===== src/rtl/chacha_aead_seq_if.sv =====
// Host AAD/payload streams and core-side handshakes of the ChaCha20-Poly1305 message sequencer.
// master is the sequencer; slave is the host/core environment around it.
interface chacha_aead_seq_if;
   logic         h_aad_valid;
   logic [127:0] h_aad_data;
   logic [15:0]  h_aad_keep;
   logic         h_aad_last;
   logic         h_aad_ready;
   logic         h_pld_valid;
   logic [127:0] h_pld_data;
   logic [15:0]  h_pld_keep;
   logic         h_pld_last;
   logic         h_pld_ready;
   logic         cfg_we;
   logic         ks_req;
   logic         ks_valid;
   logic         aad_valid;
   logic [127:0] aad_data;
   logic [15:0]  aad_keep;
   logic         aad_ready;
   logic         aad_done;
   logic         pld_valid;
   logic [127:0] pld_data;
   logic [15:0]  pld_keep;
   logic         pld_ready;
   logic         pld_done;
   logic         len_valid;
   logic [127:0] len_block;
   logic         len_ready;
   logic         lens_done;
   logic [127:0] tag_pre_xor;
   logic         tag_pre_xor_valid;
   logic [127:0] tagmask;
   logic         tagmask_valid;

   modport master (
      input  h_aad_valid, h_aad_data, h_aad_keep, h_aad_last,
      output h_aad_ready,
      input  h_pld_valid, h_pld_data, h_pld_keep, h_pld_last,
      output h_pld_ready,
      output cfg_we, ks_req, aad_valid, aad_data, aad_keep, pld_valid, pld_data, pld_keep,
      output len_valid, len_block,
      input  ks_valid, aad_ready, aad_done, pld_ready, pld_done, len_ready, lens_done,
      input  tag_pre_xor, tag_pre_xor_valid, tagmask, tagmask_valid
   );

   modport slave (
      output h_aad_valid, h_aad_data, h_aad_keep, h_aad_last,
      input  h_aad_ready,
      output h_pld_valid, h_pld_data, h_pld_keep, h_pld_last,
      input  h_pld_ready,
      input  cfg_we, ks_req, aad_valid, aad_data, aad_keep, pld_valid, pld_data, pld_keep,
      input  len_valid, len_block,
      output ks_valid, aad_ready, aad_done, pld_ready, pld_done, len_ready, lens_done,
      output tag_pre_xor, tag_pre_xor_valid, tagmask, tagmask_valid
   );
endinterface


===== src/rtl/chacha_aead_seq.sv =====
// Message sequencer for a ChaCha20-Poly1305 core: config, keystream, AAD, payload,
// length block and tag, with a per-state watchdog and abort.
module chacha_aead_seq #(
   parameter int TIMEOUT_CYC = 1024
) (
   input  logic                 clk,
   input  logic                 rst_n,
   input  logic                 start,
   input  logic                 aad_none,
   input  logic                 pld_none,
   input  logic                 abort,
   chacha_aead_seq_if.master    bus,
   output logic [127:0]         tag,
   output logic                 tag_valid,
   output logic                 busy,
   output logic                 done,
   output logic                 err
);
   typedef enum logic [3:0] {
      IDLE, CFG, KS, KS_W, A_GET, A_PUT, A_W, P_GET, P_PUT, P_W, L_PUT, L_W, T_W, FIN
   } state_t;

   typedef struct packed {
      logic busy;
      logic cfg_we;
      logic ks_req;
      logic h_aad_ready;
      logic aad_valid;
      logic h_pld_ready;
      logic pld_valid;
      logic len_valid;
      logic fin;
   } outs_t;

   localparam int WD_W = $clog2(TIMEOUT_CYC + 1);

   state_t          st;
   outs_t           outs;
   logic [WD_W-1:0] wdog;
   logic            skip_aad, skip_pld;
   logic [63:0]     aad_bytes, pld_bytes;
   logic [127:0]    beat_data;
   logic [15:0]     beat_keep;
   logic            beat_last;
   logic            have_pre, have_mask;
   logic [127:0]    pre_q, mask_q;
   logic [127:0]    pre_eff, mask_eff;
   logic            pre_ok, mask_ok;
   logic            leaving, timeout_hit;
   state_t          pld_or_len, ks_next, aw_next, pw_next;

   function automatic outs_t decode(state_t s);
      outs_t o;
      o             = '0;
      o.busy        = (s != IDLE);
      o.cfg_we      = (s == CFG);
      o.ks_req      = (s == KS);
      o.h_aad_ready = (s == A_GET);
      o.aad_valid   = (s == A_PUT);
      o.h_pld_ready = (s == P_GET);
      o.pld_valid   = (s == P_PUT);
      o.len_valid   = (s == L_PUT);
      o.fin         = (s == FIN);
      return o;
   endfunction

   function automatic logic [63:0] popcount16(logic [15:0] k);
      logic [63:0] n;
      n = '0;
      for (int i = 0; i < 16; i++) n = n + 64'(k[i]);
      return n;
   endfunction

   function automatic logic is_wait_state(state_t s);
      return s inside {KS_W, A_PUT, A_W, P_PUT, P_W, L_PUT, L_W, T_W};
   endfunction

   // A tag half that arrived early is replayed from its latch when the other half shows up.
   assign pre_ok   = have_pre | bus.tag_pre_xor_valid;
   assign mask_ok  = have_mask | bus.tagmask_valid;
   assign pre_eff  = have_pre ? pre_q : bus.tag_pre_xor;
   assign mask_eff = have_mask ? mask_q : bus.tagmask;

   always_comb begin
      leaving = 1'b0;
      case (st)
         KS_W:    leaving = bus.ks_valid;
         A_PUT:   leaving = bus.aad_ready;
         A_W:     leaving = bus.aad_done;
         P_PUT:   leaving = bus.pld_ready;
         P_W:     leaving = bus.pld_done;
         L_PUT:   leaving = bus.len_ready;
         L_W:     leaving = bus.lens_done;
         T_W:     leaving = pre_ok & mask_ok;
         default: leaving = 1'b0;
      endcase
      pld_or_len  = skip_pld ? L_PUT : P_GET;
      ks_next     = skip_aad ? pld_or_len : A_GET;
      aw_next     = beat_last ? pld_or_len : A_GET;
      pw_next     = beat_last ? L_PUT : P_GET;
      timeout_hit = is_wait_state(st) && !leaving && (wdog == WD_W'(TIMEOUT_CYC - 1));
   end

   // Beat and tag-half holding registers carry data only and need no reset.
   always_ff @(posedge clk) begin
      if (st == A_GET && bus.h_aad_valid) begin
         beat_data <= bus.h_aad_data;
         beat_keep <= bus.h_aad_keep;
         beat_last <= bus.h_aad_last;
      end else if (st == P_GET && bus.h_pld_valid) begin
         beat_data <= bus.h_pld_data;
         beat_keep <= bus.h_pld_keep;
         beat_last <= bus.h_pld_last;
      end
      if (st == T_W) begin
         pre_q  <= pre_eff;
         mask_q <= mask_eff;
      end
   end

   always_ff @(posedge clk or negedge rst_n) begin
      if (!rst_n) begin
         st        <= IDLE;
         outs      <= '0;
         wdog      <= '0;
         skip_aad  <= 1'b0;
         skip_pld  <= 1'b0;
         aad_bytes <= '0;
         pld_bytes <= '0;
         have_pre  <= 1'b0;
         have_mask <= 1'b0;
         tag       <= '0;
         err       <= 1'b0;
      end else if (abort) begin
         st        <= IDLE;
         outs      <= '0;
         wdog      <= '0;
         have_pre  <= 1'b0;
         have_mask <= 1'b0;
      end else if (timeout_hit) begin
         st        <= IDLE;
         outs      <= '0;
         wdog      <= '0;
         have_pre  <= 1'b0;
         have_mask <= 1'b0;
         err       <= 1'b1;
      end else begin
         outs      <= decode(st);
         wdog      <= (is_wait_state(st) && !leaving) ? wdog + WD_W'(1) : '0;
         have_pre  <= 1'b0;
         have_mask <= 1'b0;
         case (st)
            IDLE: if (start) begin
               st        <= CFG;
               outs      <= decode(CFG);
               aad_bytes <= '0;
               pld_bytes <= '0;
               err       <= 1'b0;
               skip_aad  <= aad_none;
               skip_pld  <= pld_none;
            end
            CFG: begin st <= KS;   outs <= decode(KS);   end
            KS:  begin st <= KS_W; outs <= decode(KS_W); end
            KS_W:  if (leaving) begin st <= ks_next; outs <= decode(ks_next); end
            A_GET: if (bus.h_aad_valid) begin
               st        <= A_PUT;
               outs      <= decode(A_PUT);
               aad_bytes <= aad_bytes + popcount16(bus.h_aad_keep);
            end
            A_PUT: if (leaving) begin st <= A_W;     outs <= decode(A_W);     end
            A_W:   if (leaving) begin st <= aw_next; outs <= decode(aw_next); end
            P_GET: if (bus.h_pld_valid) begin
               st        <= P_PUT;
               outs      <= decode(P_PUT);
               pld_bytes <= pld_bytes + popcount16(bus.h_pld_keep);
            end
            P_PUT: if (leaving) begin st <= P_W;     outs <= decode(P_W);     end
            P_W:   if (leaving) begin st <= pw_next; outs <= decode(pw_next); end
            L_PUT: if (leaving) begin st <= L_W;     outs <= decode(L_W);     end
            L_W:   if (leaving) begin st <= T_W;     outs <= decode(T_W);     end
            T_W: if (leaving) begin
               st   <= FIN;
               outs <= decode(FIN);
               tag  <= pre_eff ^ mask_eff;
            end else begin
               have_pre  <= pre_ok;
               have_mask <= mask_ok;
            end
            FIN:     begin st <= IDLE; outs <= decode(IDLE); end
            default: begin st <= IDLE; outs <= decode(IDLE); end
         endcase
      end
   end

   assign busy            = outs.busy;
   assign done            = outs.fin;
   assign tag_valid       = outs.fin;
   assign bus.cfg_we      = outs.cfg_we;
   assign bus.ks_req      = outs.ks_req;
   assign bus.h_aad_ready = outs.h_aad_ready;
   assign bus.aad_valid   = outs.aad_valid;
   assign bus.h_pld_ready = outs.h_pld_ready;
   assign bus.pld_valid   = outs.pld_valid;
   assign bus.len_valid   = outs.len_valid;
   assign bus.aad_data    = beat_data;
   assign bus.aad_keep    = beat_keep;
   assign bus.pld_data    = beat_data;
   assign bus.pld_keep    = beat_keep;
   assign bus.len_block   = {aad_bytes, pld_bytes};
endmodule

===== src/flat_wrapper.sv =====
// flat-port wrapper written by rule: the top's interface ports become plain ports
module chacha_aead_seq_flat 
#(
   parameter int TIMEOUT_CYC = 1024
)
  (clk, rst_n, start, aad_none, pld_none, abort, tag, tag_valid, busy, done, err, bus_h_aad_valid, bus_h_aad_data, bus_h_aad_keep, bus_h_aad_last, bus_h_aad_ready, bus_h_pld_valid, bus_h_pld_data, bus_h_pld_keep, bus_h_pld_last, bus_h_pld_ready, bus_cfg_we, bus_ks_req, bus_aad_valid, bus_aad_data, bus_aad_keep, bus_pld_valid, bus_pld_data, bus_pld_keep, bus_len_valid, bus_len_block, bus_ks_valid, bus_aad_ready, bus_aad_done, bus_pld_ready, bus_pld_done, bus_len_ready, bus_lens_done, bus_tag_pre_xor, bus_tag_pre_xor_valid, bus_tagmask, bus_tagmask_valid);
  chacha_aead_seq_if bus_i ();
  input  logic clk;
  input  logic rst_n;
  input  logic start;
  input  logic aad_none;
  input  logic pld_none;
  input  logic abort;
  output logic [127:0] tag;
  output logic tag_valid;
  output logic busy;
  output logic done;
  output logic err;
  input wire logic [$bits(bus_i.h_aad_valid)-1:0] bus_h_aad_valid;
  input wire logic [$bits(bus_i.h_aad_data)-1:0] bus_h_aad_data;
  input wire logic [$bits(bus_i.h_aad_keep)-1:0] bus_h_aad_keep;
  input wire logic [$bits(bus_i.h_aad_last)-1:0] bus_h_aad_last;
  output wire logic [$bits(bus_i.h_aad_ready)-1:0] bus_h_aad_ready;
  input wire logic [$bits(bus_i.h_pld_valid)-1:0] bus_h_pld_valid;
  input wire logic [$bits(bus_i.h_pld_data)-1:0] bus_h_pld_data;
  input wire logic [$bits(bus_i.h_pld_keep)-1:0] bus_h_pld_keep;
  input wire logic [$bits(bus_i.h_pld_last)-1:0] bus_h_pld_last;
  output wire logic [$bits(bus_i.h_pld_ready)-1:0] bus_h_pld_ready;
  output wire logic [$bits(bus_i.cfg_we)-1:0] bus_cfg_we;
  output wire logic [$bits(bus_i.ks_req)-1:0] bus_ks_req;
  output wire logic [$bits(bus_i.aad_valid)-1:0] bus_aad_valid;
  output wire logic [$bits(bus_i.aad_data)-1:0] bus_aad_data;
  output wire logic [$bits(bus_i.aad_keep)-1:0] bus_aad_keep;
  output wire logic [$bits(bus_i.pld_valid)-1:0] bus_pld_valid;
  output wire logic [$bits(bus_i.pld_data)-1:0] bus_pld_data;
  output wire logic [$bits(bus_i.pld_keep)-1:0] bus_pld_keep;
  output wire logic [$bits(bus_i.len_valid)-1:0] bus_len_valid;
  output wire logic [$bits(bus_i.len_block)-1:0] bus_len_block;
  input wire logic [$bits(bus_i.ks_valid)-1:0] bus_ks_valid;
  input wire logic [$bits(bus_i.aad_ready)-1:0] bus_aad_ready;
  input wire logic [$bits(bus_i.aad_done)-1:0] bus_aad_done;
  input wire logic [$bits(bus_i.pld_ready)-1:0] bus_pld_ready;
  input wire logic [$bits(bus_i.pld_done)-1:0] bus_pld_done;
  input wire logic [$bits(bus_i.len_ready)-1:0] bus_len_ready;
  input wire logic [$bits(bus_i.lens_done)-1:0] bus_lens_done;
  input wire logic [$bits(bus_i.tag_pre_xor)-1:0] bus_tag_pre_xor;
  input wire logic [$bits(bus_i.tag_pre_xor_valid)-1:0] bus_tag_pre_xor_valid;
  input wire logic [$bits(bus_i.tagmask)-1:0] bus_tagmask;
  input wire logic [$bits(bus_i.tagmask_valid)-1:0] bus_tagmask_valid;
  assign bus_i.h_aad_valid = bus_h_aad_valid;
  assign bus_i.h_aad_data = bus_h_aad_data;
  assign bus_i.h_aad_keep = bus_h_aad_keep;
  assign bus_i.h_aad_last = bus_h_aad_last;
  assign bus_h_aad_ready = bus_i.h_aad_ready;
  assign bus_i.h_pld_valid = bus_h_pld_valid;
  assign bus_i.h_pld_data = bus_h_pld_data;
  assign bus_i.h_pld_keep = bus_h_pld_keep;
  assign bus_i.h_pld_last = bus_h_pld_last;
  assign bus_h_pld_ready = bus_i.h_pld_ready;
  assign bus_cfg_we = bus_i.cfg_we;
  assign bus_ks_req = bus_i.ks_req;
  assign bus_aad_valid = bus_i.aad_valid;
  assign bus_aad_data = bus_i.aad_data;
  assign bus_aad_keep = bus_i.aad_keep;
  assign bus_pld_valid = bus_i.pld_valid;
  assign bus_pld_data = bus_i.pld_data;
  assign bus_pld_keep = bus_i.pld_keep;
  assign bus_len_valid = bus_i.len_valid;
  assign bus_len_block = bus_i.len_block;
  assign bus_i.ks_valid = bus_ks_valid;
  assign bus_i.aad_ready = bus_aad_ready;
  assign bus_i.aad_done = bus_aad_done;
  assign bus_i.pld_ready = bus_pld_ready;
  assign bus_i.pld_done = bus_pld_done;
  assign bus_i.len_ready = bus_len_ready;
  assign bus_i.lens_done = bus_lens_done;
  assign bus_i.tag_pre_xor = bus_tag_pre_xor;
  assign bus_i.tag_pre_xor_valid = bus_tag_pre_xor_valid;
  assign bus_i.tagmask = bus_tagmask;
  assign bus_i.tagmask_valid = bus_tagmask_valid;
  chacha_aead_seq #(.TIMEOUT_CYC(TIMEOUT_CYC)) u_core (.clk(clk), .rst_n(rst_n), .start(start), .aad_none(aad_none), .pld_none(pld_none), .abort(abort), .bus(bus_i), .tag(tag), .tag_valid(tag_valid), .busy(busy), .done(done), .err(err));
endmodule

===== config.mk =====
export PLATFORM = ihp-sg13g2
export DESIGN_NAME = chacha_aead_seq_flat
export DESIGN_NICKNAME = d
export VERILOG_FILES = /design/src/rtl/chacha_aead_seq_if.sv /design/src/rtl/chacha_aead_seq.sv /design/src/flat_wrapper.sv
export SDC_FILE = /design/constraint.sdc
export NUM_CORES = 1
export LEC_CHECK = 0
export BUFFER_PORTS_ARGS = -buffer_cell sg13g2_buf_2
export CELL_PAD_IN_SITES_DETAIL_PLACEMENT = 0
export CELL_PAD_IN_SITES_GLOBAL_PLACEMENT = 2
export CORE_ASPECT_RATIO = 0.5
export CORE_MARGIN = 18
export CORE_UTILIZATION = 26
export CTS_BUF_LIST = sg13g2_buf_4
export DETAILED_ROUTE_END_ITERATION = 10
export HOLD_SLACK_MARGIN = 0.15
export PLACE_DENSITY = 0.75
export SKIP_LAST_GASP = 1
export SLEW_MARGIN = 20
export SYNTH_ARGS = -nofsm -noshare
export SYNTH_HDL_FRONTEND = slang
export SYNTH_SLANG_ARGS = --single-unit

===== constraint.sdc =====
create_clock -name clk -period 3.9 [get_ports clk]
set_input_delay 0.195 -clock clk [delete_from_list [all_inputs] [get_ports clk]]
set_output_delay 0.195 -clock clk [all_outputs]
set_load 0.01 [all_outputs]

==> out/metrics.cfg, run 1 <==
[outcome]
status = finished with violations
failed_checks = fanout limit

[detailed_routing]
finalWirelength_mm = 252.4
firstDrtPassIters = 5
drtAntennaViolNets = 0
wl_metal2_mm = 133.4
wl_per_cell_um = 39.60
wl_metal4_mm = 14.52
drc = 0
wl_metal3_mm = 103.1
vias = 37080
via_per_inst = 5.818
drtIter0Drc = 3064

[yosys]
yosysMostFrequentCell = dfrbpq_1
synth_top_area_cell = dfrbpq_1
synth-compound-area-share_pct = 7.936
yosys_warnings = 1
muxShareOfSynthArea_pct = 14.63
yosys.area_share.simple_pct = 13.15
yosys-top-cells-count = dfrbpq_1, mux2_1, buf_1
synth_comb_area_leader = multiplexers
synth_area_leaders = dfrbpq_1, mux2_1, xnor2_1
synth_top_area_share_pct = 51.81
synth.avg_cell_area_um2 = 18.22
netlist_area_um2 = 64860
synth_flop_cell = dfrbpq_1
synth-seq-area-share_pct = 51.81
synth_cell_types = 33
ys_seq_elements = 686
synth_xor_xnor_area_share_pct = 6.557
netlist_instances = 3560

[worst_hold_path]
whs_path_depth = 5
hold-path-endpoint = u_core.bus.aad_data[40]
hp-class = in -> reg
holdCritStartpoint = bus_h_pld_data[40]

[worst_setup_path]
crit_path_max_incr_delay_ns = 0.47
cp_slowest_cell = nor2_1
path_common_cell = buf_1
r2r_setup_slack_ns = 0.53
end_kind = register
cp_data_arrival_time_ns = 3.90
crit_required_ns = 4.42
worstSetupPathType = reg -> reg
reg2regPathDepth = 11
crit_fanout = 8
worst_setup_path_start_kind = register
r2r_end = u_core.bus.aad_data[118]
r2r-start = u_core.st[3]
path_buf_inv = 6
cp_top_family = buffers and inverters
cp_cell_sequence = inv_1, nand2_1, nor2_1, and2_1, buf_1, buf_1, buf_1, a22oi_1, dlygate4sd3_1, nand2_1, dlygate4sd3_1

[clock_tree]
cts_num_sinks = 686
htreeDepth = 5
cts_root_buf = buf_4
path_clk_slew_ns = 0.05
postCtsSetupRepairBufs = 0
postCtsHoldBufs = 1043
ctsResizeCount = 0
numCtsBuffers = 167
cts_max_path_buffers = 4
clock_latency_ns = 0.66
cts_tree = done

[timing]
drv_fanout = 1
fin_crit_ns = 3.374
skew_ns = 0.03131
finalWorstSetupSlack_ns = 0.5262
timing.hold.ws_ns = 0.2301
fin_crit_sh_pct = 86.51
setup_violations = 0
slew_headroom_pct = 73.81
tightest_slew_ns = 0.6567
report.final.slew_viol_count = 0
finalHoldViolCount = 0
timing.fmax_mhz = 296.4
rsz0062_at_grt = no
setup_tns_ns = 0

[floorplan]
die_height_um = 389.2
ioPinCount = 1118
fp.coreArea_um2 = 248200
die_w_um = 742.4
start_util_pct = 26.13
die_area_um2 = 288900
num_rows = 93
tap-cell-count = 0

[global_route]
grt.total_usage_pct = 10.72
grt_overflow = 0
grt_pass1_vias = 37480
grt_pass1_wl_mm = 342.8
antenna_found_initial = 13
grt_max_degree = 17

[layout]
area_growth_pct = 52.37
final_core_util_pct = 39.82
finalNetCount = 6864
drive_above_1_share_pct = 21.02

[placement]
place_hpwl_mm = 198.1
place_ws_ns = 0.4672
port_buffers = 1117
gp_congestion = 0.5820

[pwr]
max-vdd-ir-drop_mv = 4.846
power.density_nw_per_um2 = 206.4
leakagePower_nw = 10080

[flow_run]
drv_cap = 0

## stage by stage
stage | total power, mW | instance area, um2 | cells
2_1_floorplan | 13.73 | 67770 | 3960
3_3_place_gp | 15.40 | 76900 | 4971
3_5_place_dp | 15.46 | 76900 | 4971
4_1_cts | 20.27 | 96900 | 6253
5_1_grt | 21.21 | 98830 | 6373
6_report | 20.40 | 98830 | 6373
## placed cells by master, fill, tap and decap left out, drive strengths merged, types with 20 or more instances in the layout
master,instances
mux2,523
nand2,404
or2,20
nor3,37
inv,129
nand3,63
a21oi,167
a22oi,50
nor2,171
buf,1626
xor2,65
nor4,41
dlygate4sd3,1161
nand4,37
dfrbpq,686
tiehi,401
xnor2,228
and2,165
o21ai,305
## routing by layer
| metal | track usage (%) | vias up | part of all wire [%] |
|---|---|---|---|
| Metal1 | - | 17590 | - |
| Metal2 | 26.66 | 18060 | 53 |
| Metal3 | 16.10 | 1387 | 41 |
| Metal4 | 1.033 | 47 | 5.8 |
| Metal5 | 0.1934 | - | 0.56 |
## sequential cells by signal, summed over array words and instances (netlist names), 4 cells and up
signal               flops
u_core.mask_q          128
u_core.aad_bytes        64
u_core.pld_bytes        64
u_core.bus.aad_data    128
u_core.st                4
u_core.tag             128
u_core.bus.aad_keep     16
u_core.pre_q           128
u_core.wdog             11
## logic make-up (layout without fill, tap and decap cells)
group | count (synthesis) | after routing
and+or+nand+nor | 1006 | 1006
muxes | 523 | 523
xor gates and xnor gates | 293 | 293
DFF | 686 | 686
other | 1 | 403
AOI/OAI and AO/OA | 546 | 546
buffers and inverters | 505 | 2916
## power by group
| group | internal [mW] | switching [mW] |
|---|---|---|
| sequential | 11.3 | 0.703 |
| clock | 1.74 | 2.06 |
| combinational | 2.52 | 2.06 |
| total | 15.6 | 4.82 |
## layout make-up
class                      instances  area (um2)
antenna                            2       10.89
clock buffer                     177        2569
clock inverter                    62       399.2
fill                           15280      149400
inverter                          67       364.7
multi-input combinational       2368       27420
sequential                       686       33610
tie                              401        2910
timing repair buffer            2610       31550
## tightest hold or removal path: cells and delay by family
kind                   cells  cell delay [ns]
buffers and inverters      2             0.47
AOI/OAI and AO/OA          2             0.10
and+or+nand+nor            1             0.09
## how the worst max path moves through the flow
| stage | cells after the start | endpoint | slack [ns] | from |
|---|---|---|---|---|
| finish | 11 | u_core.bus.aad_data[118] | 0.53 | u_core.st[3] |
| global route | 15 | u_core.aad_bytes[47] | 0.28 | u_core.aad_bytes[0] |
| CTS | 11 | u_core.beat_last | 0.61 | u_core.st[3] |
| detailed placement | 16 | u_core.aad_bytes[35] | 0.47 | bus_h_aad_keep[0] |
| global placement | 16 | u_core.aad_bytes[33] | 0.60 | bus_h_aad_keep[1] |
| floorplan | 19 | u_core.pld_bytes[63] | 1.33 | u_core.pld_bytes[22] |
(Power assumes the default switching activity.)
==> run 2: changes to the inputs <==
--- a/config.mk
+++ b/config.mk
@@ -9,7 +9,7 @@
 export CELL_PAD_IN_SITES_DETAIL_PLACEMENT = 0
 export CELL_PAD_IN_SITES_GLOBAL_PLACEMENT = 2
 export CORE_ASPECT_RATIO = 0.5
-export CORE_MARGIN = 18
+export CORE_MARGIN = 22
 export CORE_UTILIZATION = 26
 export CTS_BUF_LIST = sg13g2_buf_4
 export DETAILED_ROUTE_END_ITERATION = 10
==> out/metrics.cfg, run 2 (same netlist as run 1, synthesis figures left out) <==
[timing]
rsz0062_at_grt = no
setup_tns_ns = 0  ; unchanged
drv_fanout = 1  ; unchanged
skew_ns = 0.03944  ; +0.008132 ns
finalHoldViolCount = 0  ; unchanged
tightest_slew_ns = 0.7716  ; +0.1149 ns
fin_crit_ns = 3.698  ; +0.3242 ns
setup_violations = 0  ; unchanged
fin_crit_sh_pct = 94.82  ; +8.3 points
report.final.slew_viol_count = 0  ; unchanged
slew_headroom_pct = 69.23  ; -4.6 points
timing.fmax_mhz = 270.4  ; -8.8%

[clock_tree]
path_clk_slew_ns = 0.06  ; about the same
numCtsBuffers = 166  ; -0.60%
cts_tree = done
cts_max_path_buffers = 4  ; unchanged
clock_latency_ns = 0.65  ; about the same
cts_num_sinks = 686  ; unchanged
cts_root_buf = buf_4
htreeDepth = 5  ; unchanged
postCtsSetupRepairBufs = 0  ; unchanged

[flow_run]
drv_cap = 0  ; unchanged

[pwr]
leakagePower_nw = 10130  ; +0.51%
power.density_nw_per_um2 = 207.3  ; +0.43%
max-vdd-ir-drop_mv = 5.404  ; +12%

[layout]
finalInstanceArea_um2 = 97980  ; -0.86%
finalNetCount = 6811  ; -0.77%
final_cells = 6322  ; -0.80%
seqCellArea_um2 = 33610  ; unchanged
layout_commonest_cell = buf_2
area_growth_pct = 51.06
num-fill-cells = 15240  ; -0.25%
drive_above_1_share_pct = 21.14  ; +0.12 points
multi_input_area_um2 = 27420  ; unchanged
layout_common_cells = buf_2, dlygate4sd3_1, dfrbpq_1

[detailed_routing]
wl_per_cell_um = 40.81  ; +3.0%
via_per_inst = 5.896  ; +1.3%
firstDrtPassIters = 5  ; unchanged
vias = 37280  ; +0.53%
drc = 0  ; unchanged
drtIter0Drc = 2782  ; -9.2%
drtAntennaViolNets = 0  ; unchanged
finalWirelength_mm = 258.0  ; +2.2%

[floorplan]
die_area_um2 = 298000  ; +3.2%
ioPinCount = 1118  ; unchanged
tap-cell-count = 0  ; unchanged
die_w_um = 750.4  ; +1.1%
start_util_pct = 26.13  ; unchanged
num_rows = 93  ; unchanged
fp.coreArea_um2 = 248200  ; unchanged
die_height_um = 397.2  ; +2.1%

[worst_setup_path]
end_kind = register
crit_required_ns = 4.41  ; about the same
crit_path_max_incr_delay_ns = 0.66  ; +0.19 ns
path_common_cell = xnor2_1
cp_cell_sequence = xnor2_1, xnor2_1, xnor2_1, xnor2_1, xnor2_1, o21ai_1, a221oi_1, nor4_2, a221oi_1, o21ai_1, buf_8, buf_1, o21ai_1, a21oi_1, or2_1
crit_fanout = 8  ; unchanged
worst_setup_path_start_kind = register
worstSetupPathType = reg -> reg
cp_data_arrival_time_ns = 4.20  ; +0.30 ns
cp_slowest_cell = o21ai_1

[outcome]
failed_checks = fanout limit
status = finished with violations

[placement]
placed_cell_area_um2 = 76940  ; about the same
port_buffers = 1117  ; unchanged
place_hpwl_mm = 205.6  ; +3.7%
dp_cells = 4973  ; +0.040%
gp_congestion = 0.5449  ; -6.4%

[worst_hold_path]
hp-class = in -> reg

[global_route]
antenna_found_initial = 15  ; +2
grt.total_usage_pct = 10.69  ; -0.033 points
grt_overflow = 0  ; unchanged
grt_pass1_wl_mm = 350.3  ; +2.2%
grt_max_degree = 17  ; unchanged
grt_pass1_vias = 37370  ; -0.29%

run 2: cell type report:
type	instances	area share, %
Tie cell	401	2.970
Antenna cell	6	0.03333
Clock buffer	177	2.622
Clock inverter	59	0.3703
Inverter	67	0.3722
Sequential cell	686	34.30
Multi-Input combinational cell	2368	27.99
Timing Repair Buffer	2558	31.35
run 2: what timing repair did:
| item | CTS | global route |
|---|---|---|
| gates resized for setup | 0 | 0 |
| hold buffers | 1023 | 84 |
| endpoints found under the hold margin | 614 | 73 |
run 2: worst paths after layout:
kind                                          start                       to  slack, ns  depth (start not counted)
worst max-delay path            u_core.aad_bytes[0]     u_core.aad_bytes[14]       0.20                         15
worst min-delay path             bus_h_pld_data[13]  u_core.bus.aad_data[13]       0.23                          5
worst max register to register  u_core.aad_bytes[0]     u_core.aad_bytes[14]       0.20                         15
worst min register to register       u_core.tag[54]           u_core.tag[54]       0.29                          2
max in group asynchronous                     rst_n      u_core.pld_bytes[7]       2.50                          6
min in group asynchronous                     rst_n     u_core.aad_bytes[41]       0.43                          3
run 2: through the flow:
stage / hold WS, ns / util, % / power, mW / setup WS [ns]
after floorplan: 0.2585 / - / 13.73 / 1.326
after global placement: 0.2682 / 31.00 / 15.41 / 0.4589
after detailed placement: 0.2777 / 31.00 / 15.47 / 0.2959
after CTS: 0.1508 / 38.91 / 20.20 / 0.3407
after global routing: 0.1506 / 39.48 / 21.05 / 0.009716
final: 0.2300 / 39.48 / 20.31 / 0.2020
run 2: critical path, delay by kind of cell, from the launching register on:
family / cells / cell delay, ns
and+or+nand+nor: 2 / 0.33
buffers and inverters: 2 / 0.36
xor gates and xnor gates: 5 / 1.04
AOI/OAI and AO/OA: 6 / 1.57
DFF: 1 / 0.26
run 2: routing by layer:
layer	wire, um	track usage [%]	up-vias	share of wire, %
Metal1	-	-	17480	-
Metal5	747	0.08494	-	0.29
Metal4	16560	1.263	39	6.4
Metal2	144800	28.34	18310	56
Metal3	95840	14.55	1448	37
run 2: power by group:
part / switching, mW / internal, mW
clock network: 2.03 / 1.73
registers: 0.739 / 11.3
logic: 2.03 / 2.46
total: 4.80 / 15.5
==> run 3: changes to the inputs <==
--- a/config.mk
+++ b/config.mk
@@ -6,15 +6,15 @@
 export NUM_CORES = 1
 export LEC_CHECK = 0
 export BUFFER_PORTS_ARGS = -buffer_cell sg13g2_buf_2
-export CELL_PAD_IN_SITES_DETAIL_PLACEMENT = 0
-export CELL_PAD_IN_SITES_GLOBAL_PLACEMENT = 2
+export CELL_PAD_IN_SITES_DETAIL_PLACEMENT = 1
+export CELL_PAD_IN_SITES_GLOBAL_PLACEMENT = 1
 export CORE_ASPECT_RATIO = 0.5
 export CORE_MARGIN = 22
 export CORE_UTILIZATION = 26
 export CTS_BUF_LIST = sg13g2_buf_4
 export DETAILED_ROUTE_END_ITERATION = 10
 export HOLD_SLACK_MARGIN = 0.15
-export PLACE_DENSITY = 0.75
+export PLACE_DENSITY = 0.65
 export SKIP_LAST_GASP = 1
 export SLEW_MARGIN = 20
 export SYNTH_ARGS = -nofsm -noshare
==> out/metrics.cfg, run 3 (same netlist as run 1, synthesis figures left out) <==
[worst_setup_path]
crit_fanout = 8  ; unchanged
worstSetupPathType = reg -> reg
end_kind = register
cp_data_arrival_time_ns = 3.98  ; -0.22 ns
r2r_end = u_core.aad_bytes[20]
reg2regPathDepth = 15  ; unchanged
crit_required_ns = 4.40  ; about the same
r2r-start = u_core.aad_bytes[0]
worst_setup_path_start_kind = register
r2r_setup_slack_ns = 0.42  ; +0.22 ns

[global_route]
grt_overflow = 0  ; unchanged
grt.total_usage_pct = 11.53  ; +0.84 points
grt_pass1_wl_mm = 376.4  ; +7.5%
grt_pass1_vias = 38370  ; +2.7%
grt_max_degree = 17  ; unchanged
antenna_found_initial = 14  ; -1

[timing]
skew_ns = 0.05041  ; +0.01097 ns
drv_fanout = 1  ; unchanged
timing.fmax_mhz = 287.2  ; +6.2%
tightest_slew_ns = 0.7237  ; -0.04788 ns
slew_headroom_pct = 71.14  ; +1.9 points
rsz0062_at_grt = no
setup_tns_ns = 0  ; unchanged
finalHoldViolCount = 0  ; unchanged
fin_crit_sh_pct = 89.29  ; -5.5 points
report.final.slew_viol_count = 0  ; unchanged
setup_violations = 0  ; unchanged
fin_crit_ns = 3.482  ; -0.2156 ns
timing.hold.ws_ns = 0.2539  ; +0.02390 ns

[outcome]
status = finished with violations
failed_checks = fanout limit

[floorplan]
die_area_um2 = 298000  ; unchanged
die_w_um = 750.4  ; unchanged
num_rows = 93  ; unchanged
fp.coreArea_um2 = 248200  ; unchanged
start_util_pct = 26.13  ; unchanged
tap-cell-count = 0  ; unchanged
ioPinCount = 1118  ; unchanged
die_height_um = 397.2  ; unchanged

[clock_tree]
cts_tree = done
clock_latency_ns = 0.66  ; about the same
htreeDepth = 5  ; unchanged
path_clk_slew_ns = 0.05  ; about the same
cts_root_buf = buf_4
ctsResizeCount = 0  ; unchanged
postCtsSetupRepairBufs = 0  ; unchanged
cts_num_sinks = 686  ; unchanged
cts_max_path_buffers = 4  ; unchanged
postCtsHoldBufs = 1009  ; -1.4%
numCtsBuffers = 165  ; -0.60%

[placement]
dp_cells = 4981  ; +0.16%
place_hpwl_mm = 209.6  ; +2.0%
port_buffers = 1117  ; unchanged
gp_congestion = 0.5892  ; +8.1%

[pwr]
clkPwrFrac_pct = 18.8  ; +0.3 points
power_frac_comb_pct = 22.1  ; about the same
switching_power_mw = 5.065  ; +5.5%
leakagePower_nw = 9544  ; -5.8%
power.density_nw_per_um2 = 211.0  ; +1.7%
sequentialPowerShare_pct = 59.1  ; -0.2 points
switching_share_pct = 24.69  ; +1.1 points
max-vdd-ir-drop_mv = 11.33  ; +110%
intPower_mw = 15.44  ; -0.41%

[detailed_routing]
drtAntennaViolNets = 0  ; unchanged
via_per_inst = 6.139  ; +4.1%
wl_per_cell_um = 44.70  ; +9.5%
finalWirelength_mm = 280.8  ; +8.8%
drtIter0Drc = 3531  ; +27%
firstDrtPassIters = 5  ; unchanged
drc = 0  ; unchanged
vias = 38570  ; +3.5%

[worst_hold_path]
hp-class = in -> reg
holdCritStartpoint = bus_h_pld_data[41]
hold-path-endpoint = u_core.bus.aad_data[41]
whs_path_depth = 5  ; unchanged

[layout]
final_core_util_pct = 39.18  ; -0.30 points
finalNetCount = 6771  ; -0.59%
final_cells = 6282  ; -0.63%
layout_common_cells = buf_2, dlygate4sd3_1, dfrbpq_1
drive_above_1_share_pct = 21.35  ; +0.21 points
layout_commonest_cell = buf_2
area_growth_pct = 49.92

[flow_run]
drv_cap = 0  ; unchanged

run 3: critical path: stages (launching register included):
cell and delay [ns]:
dfrbpq_1 0.27, xnor2_1 0.13, xnor2_1 0.15, xnor2_1 0.22
xnor2_1 0.23, xnor2_1 0.24, o21ai_1 0.30, a221oi_1 0.16
nor4_2 0.23, a221oi_1 0.22, o21ai_1 0.58, buf_8 0.22
buf_1 0.17, nor3_1 0.08, xnor2_1 0.10, nor2_1 0.06
run 3: worst max path at each step:
stage,startpoint,to,slack [ns],cells after the start
floorplan,u_core.pld_bytes[22],u_core.pld_bytes[63],1.33,19
global placement,bus_h_aad_keep[1],u_core.aad_bytes[24],0.48,16
detailed placement,bus_h_aad_keep[0],u_core.aad_bytes[20],0.39,16
CTS,u_core.aad_bytes[0],u_core.aad_bytes[20],0.45,15
global route,u_core.aad_bytes[0],u_core.aad_bytes[20],0.12,15
finish,u_core.aad_bytes[0],u_core.aad_bytes[20],0.42,15
run 3: area by class of cell:
type / count / area, um2
clock inverters: 58 / 359.3
diodes: 6 / 32.66
repair buffers: 2519 / 29980
clock buffers: 177 / 2569
fillers: 17250 / 151000
multi-input cells: 2368 / 27420
tie cells: 401 / 2910
flip-flops and latches: 686 / 33610
inverters: 67 / 364.7
run 3: layer usage:
metal / global-route usage (%) / routed length [um] / vias up
Metal5: 0.3331 / 2372 / -
Metal4: 1.924 / 23560 / 64
Metal3: 15.05 / 100000 / 1905
Metal2: 30.51 / 154900 / 19180
Metal1: - / - / 17420
run 3: through the flow:
step	cell area [um2]	total power, mW	worst slack, ns
detailed placement	76970	15.52	0.3851
global placement	76970	15.40	0.4795
floorplan	67770	13.73	1.326
CTS	96380	20.20	0.4464
global route	97240	21.20	0.1190
finish	97240	20.51	0.4176
run 3: power groups by stage:
stage	clock network [mW]	logic [mW]	registers, mW
2_1_floorplan	0	1.86	11.9
3_3_place_gp	0	3.24	12.2
3_5_place_dp	0	3.31	12.2
4_1_cts	3.78	4.36	12.1
5_1_grt	4.19	4.82	12.2
6_report	3.85	4.54	12.1
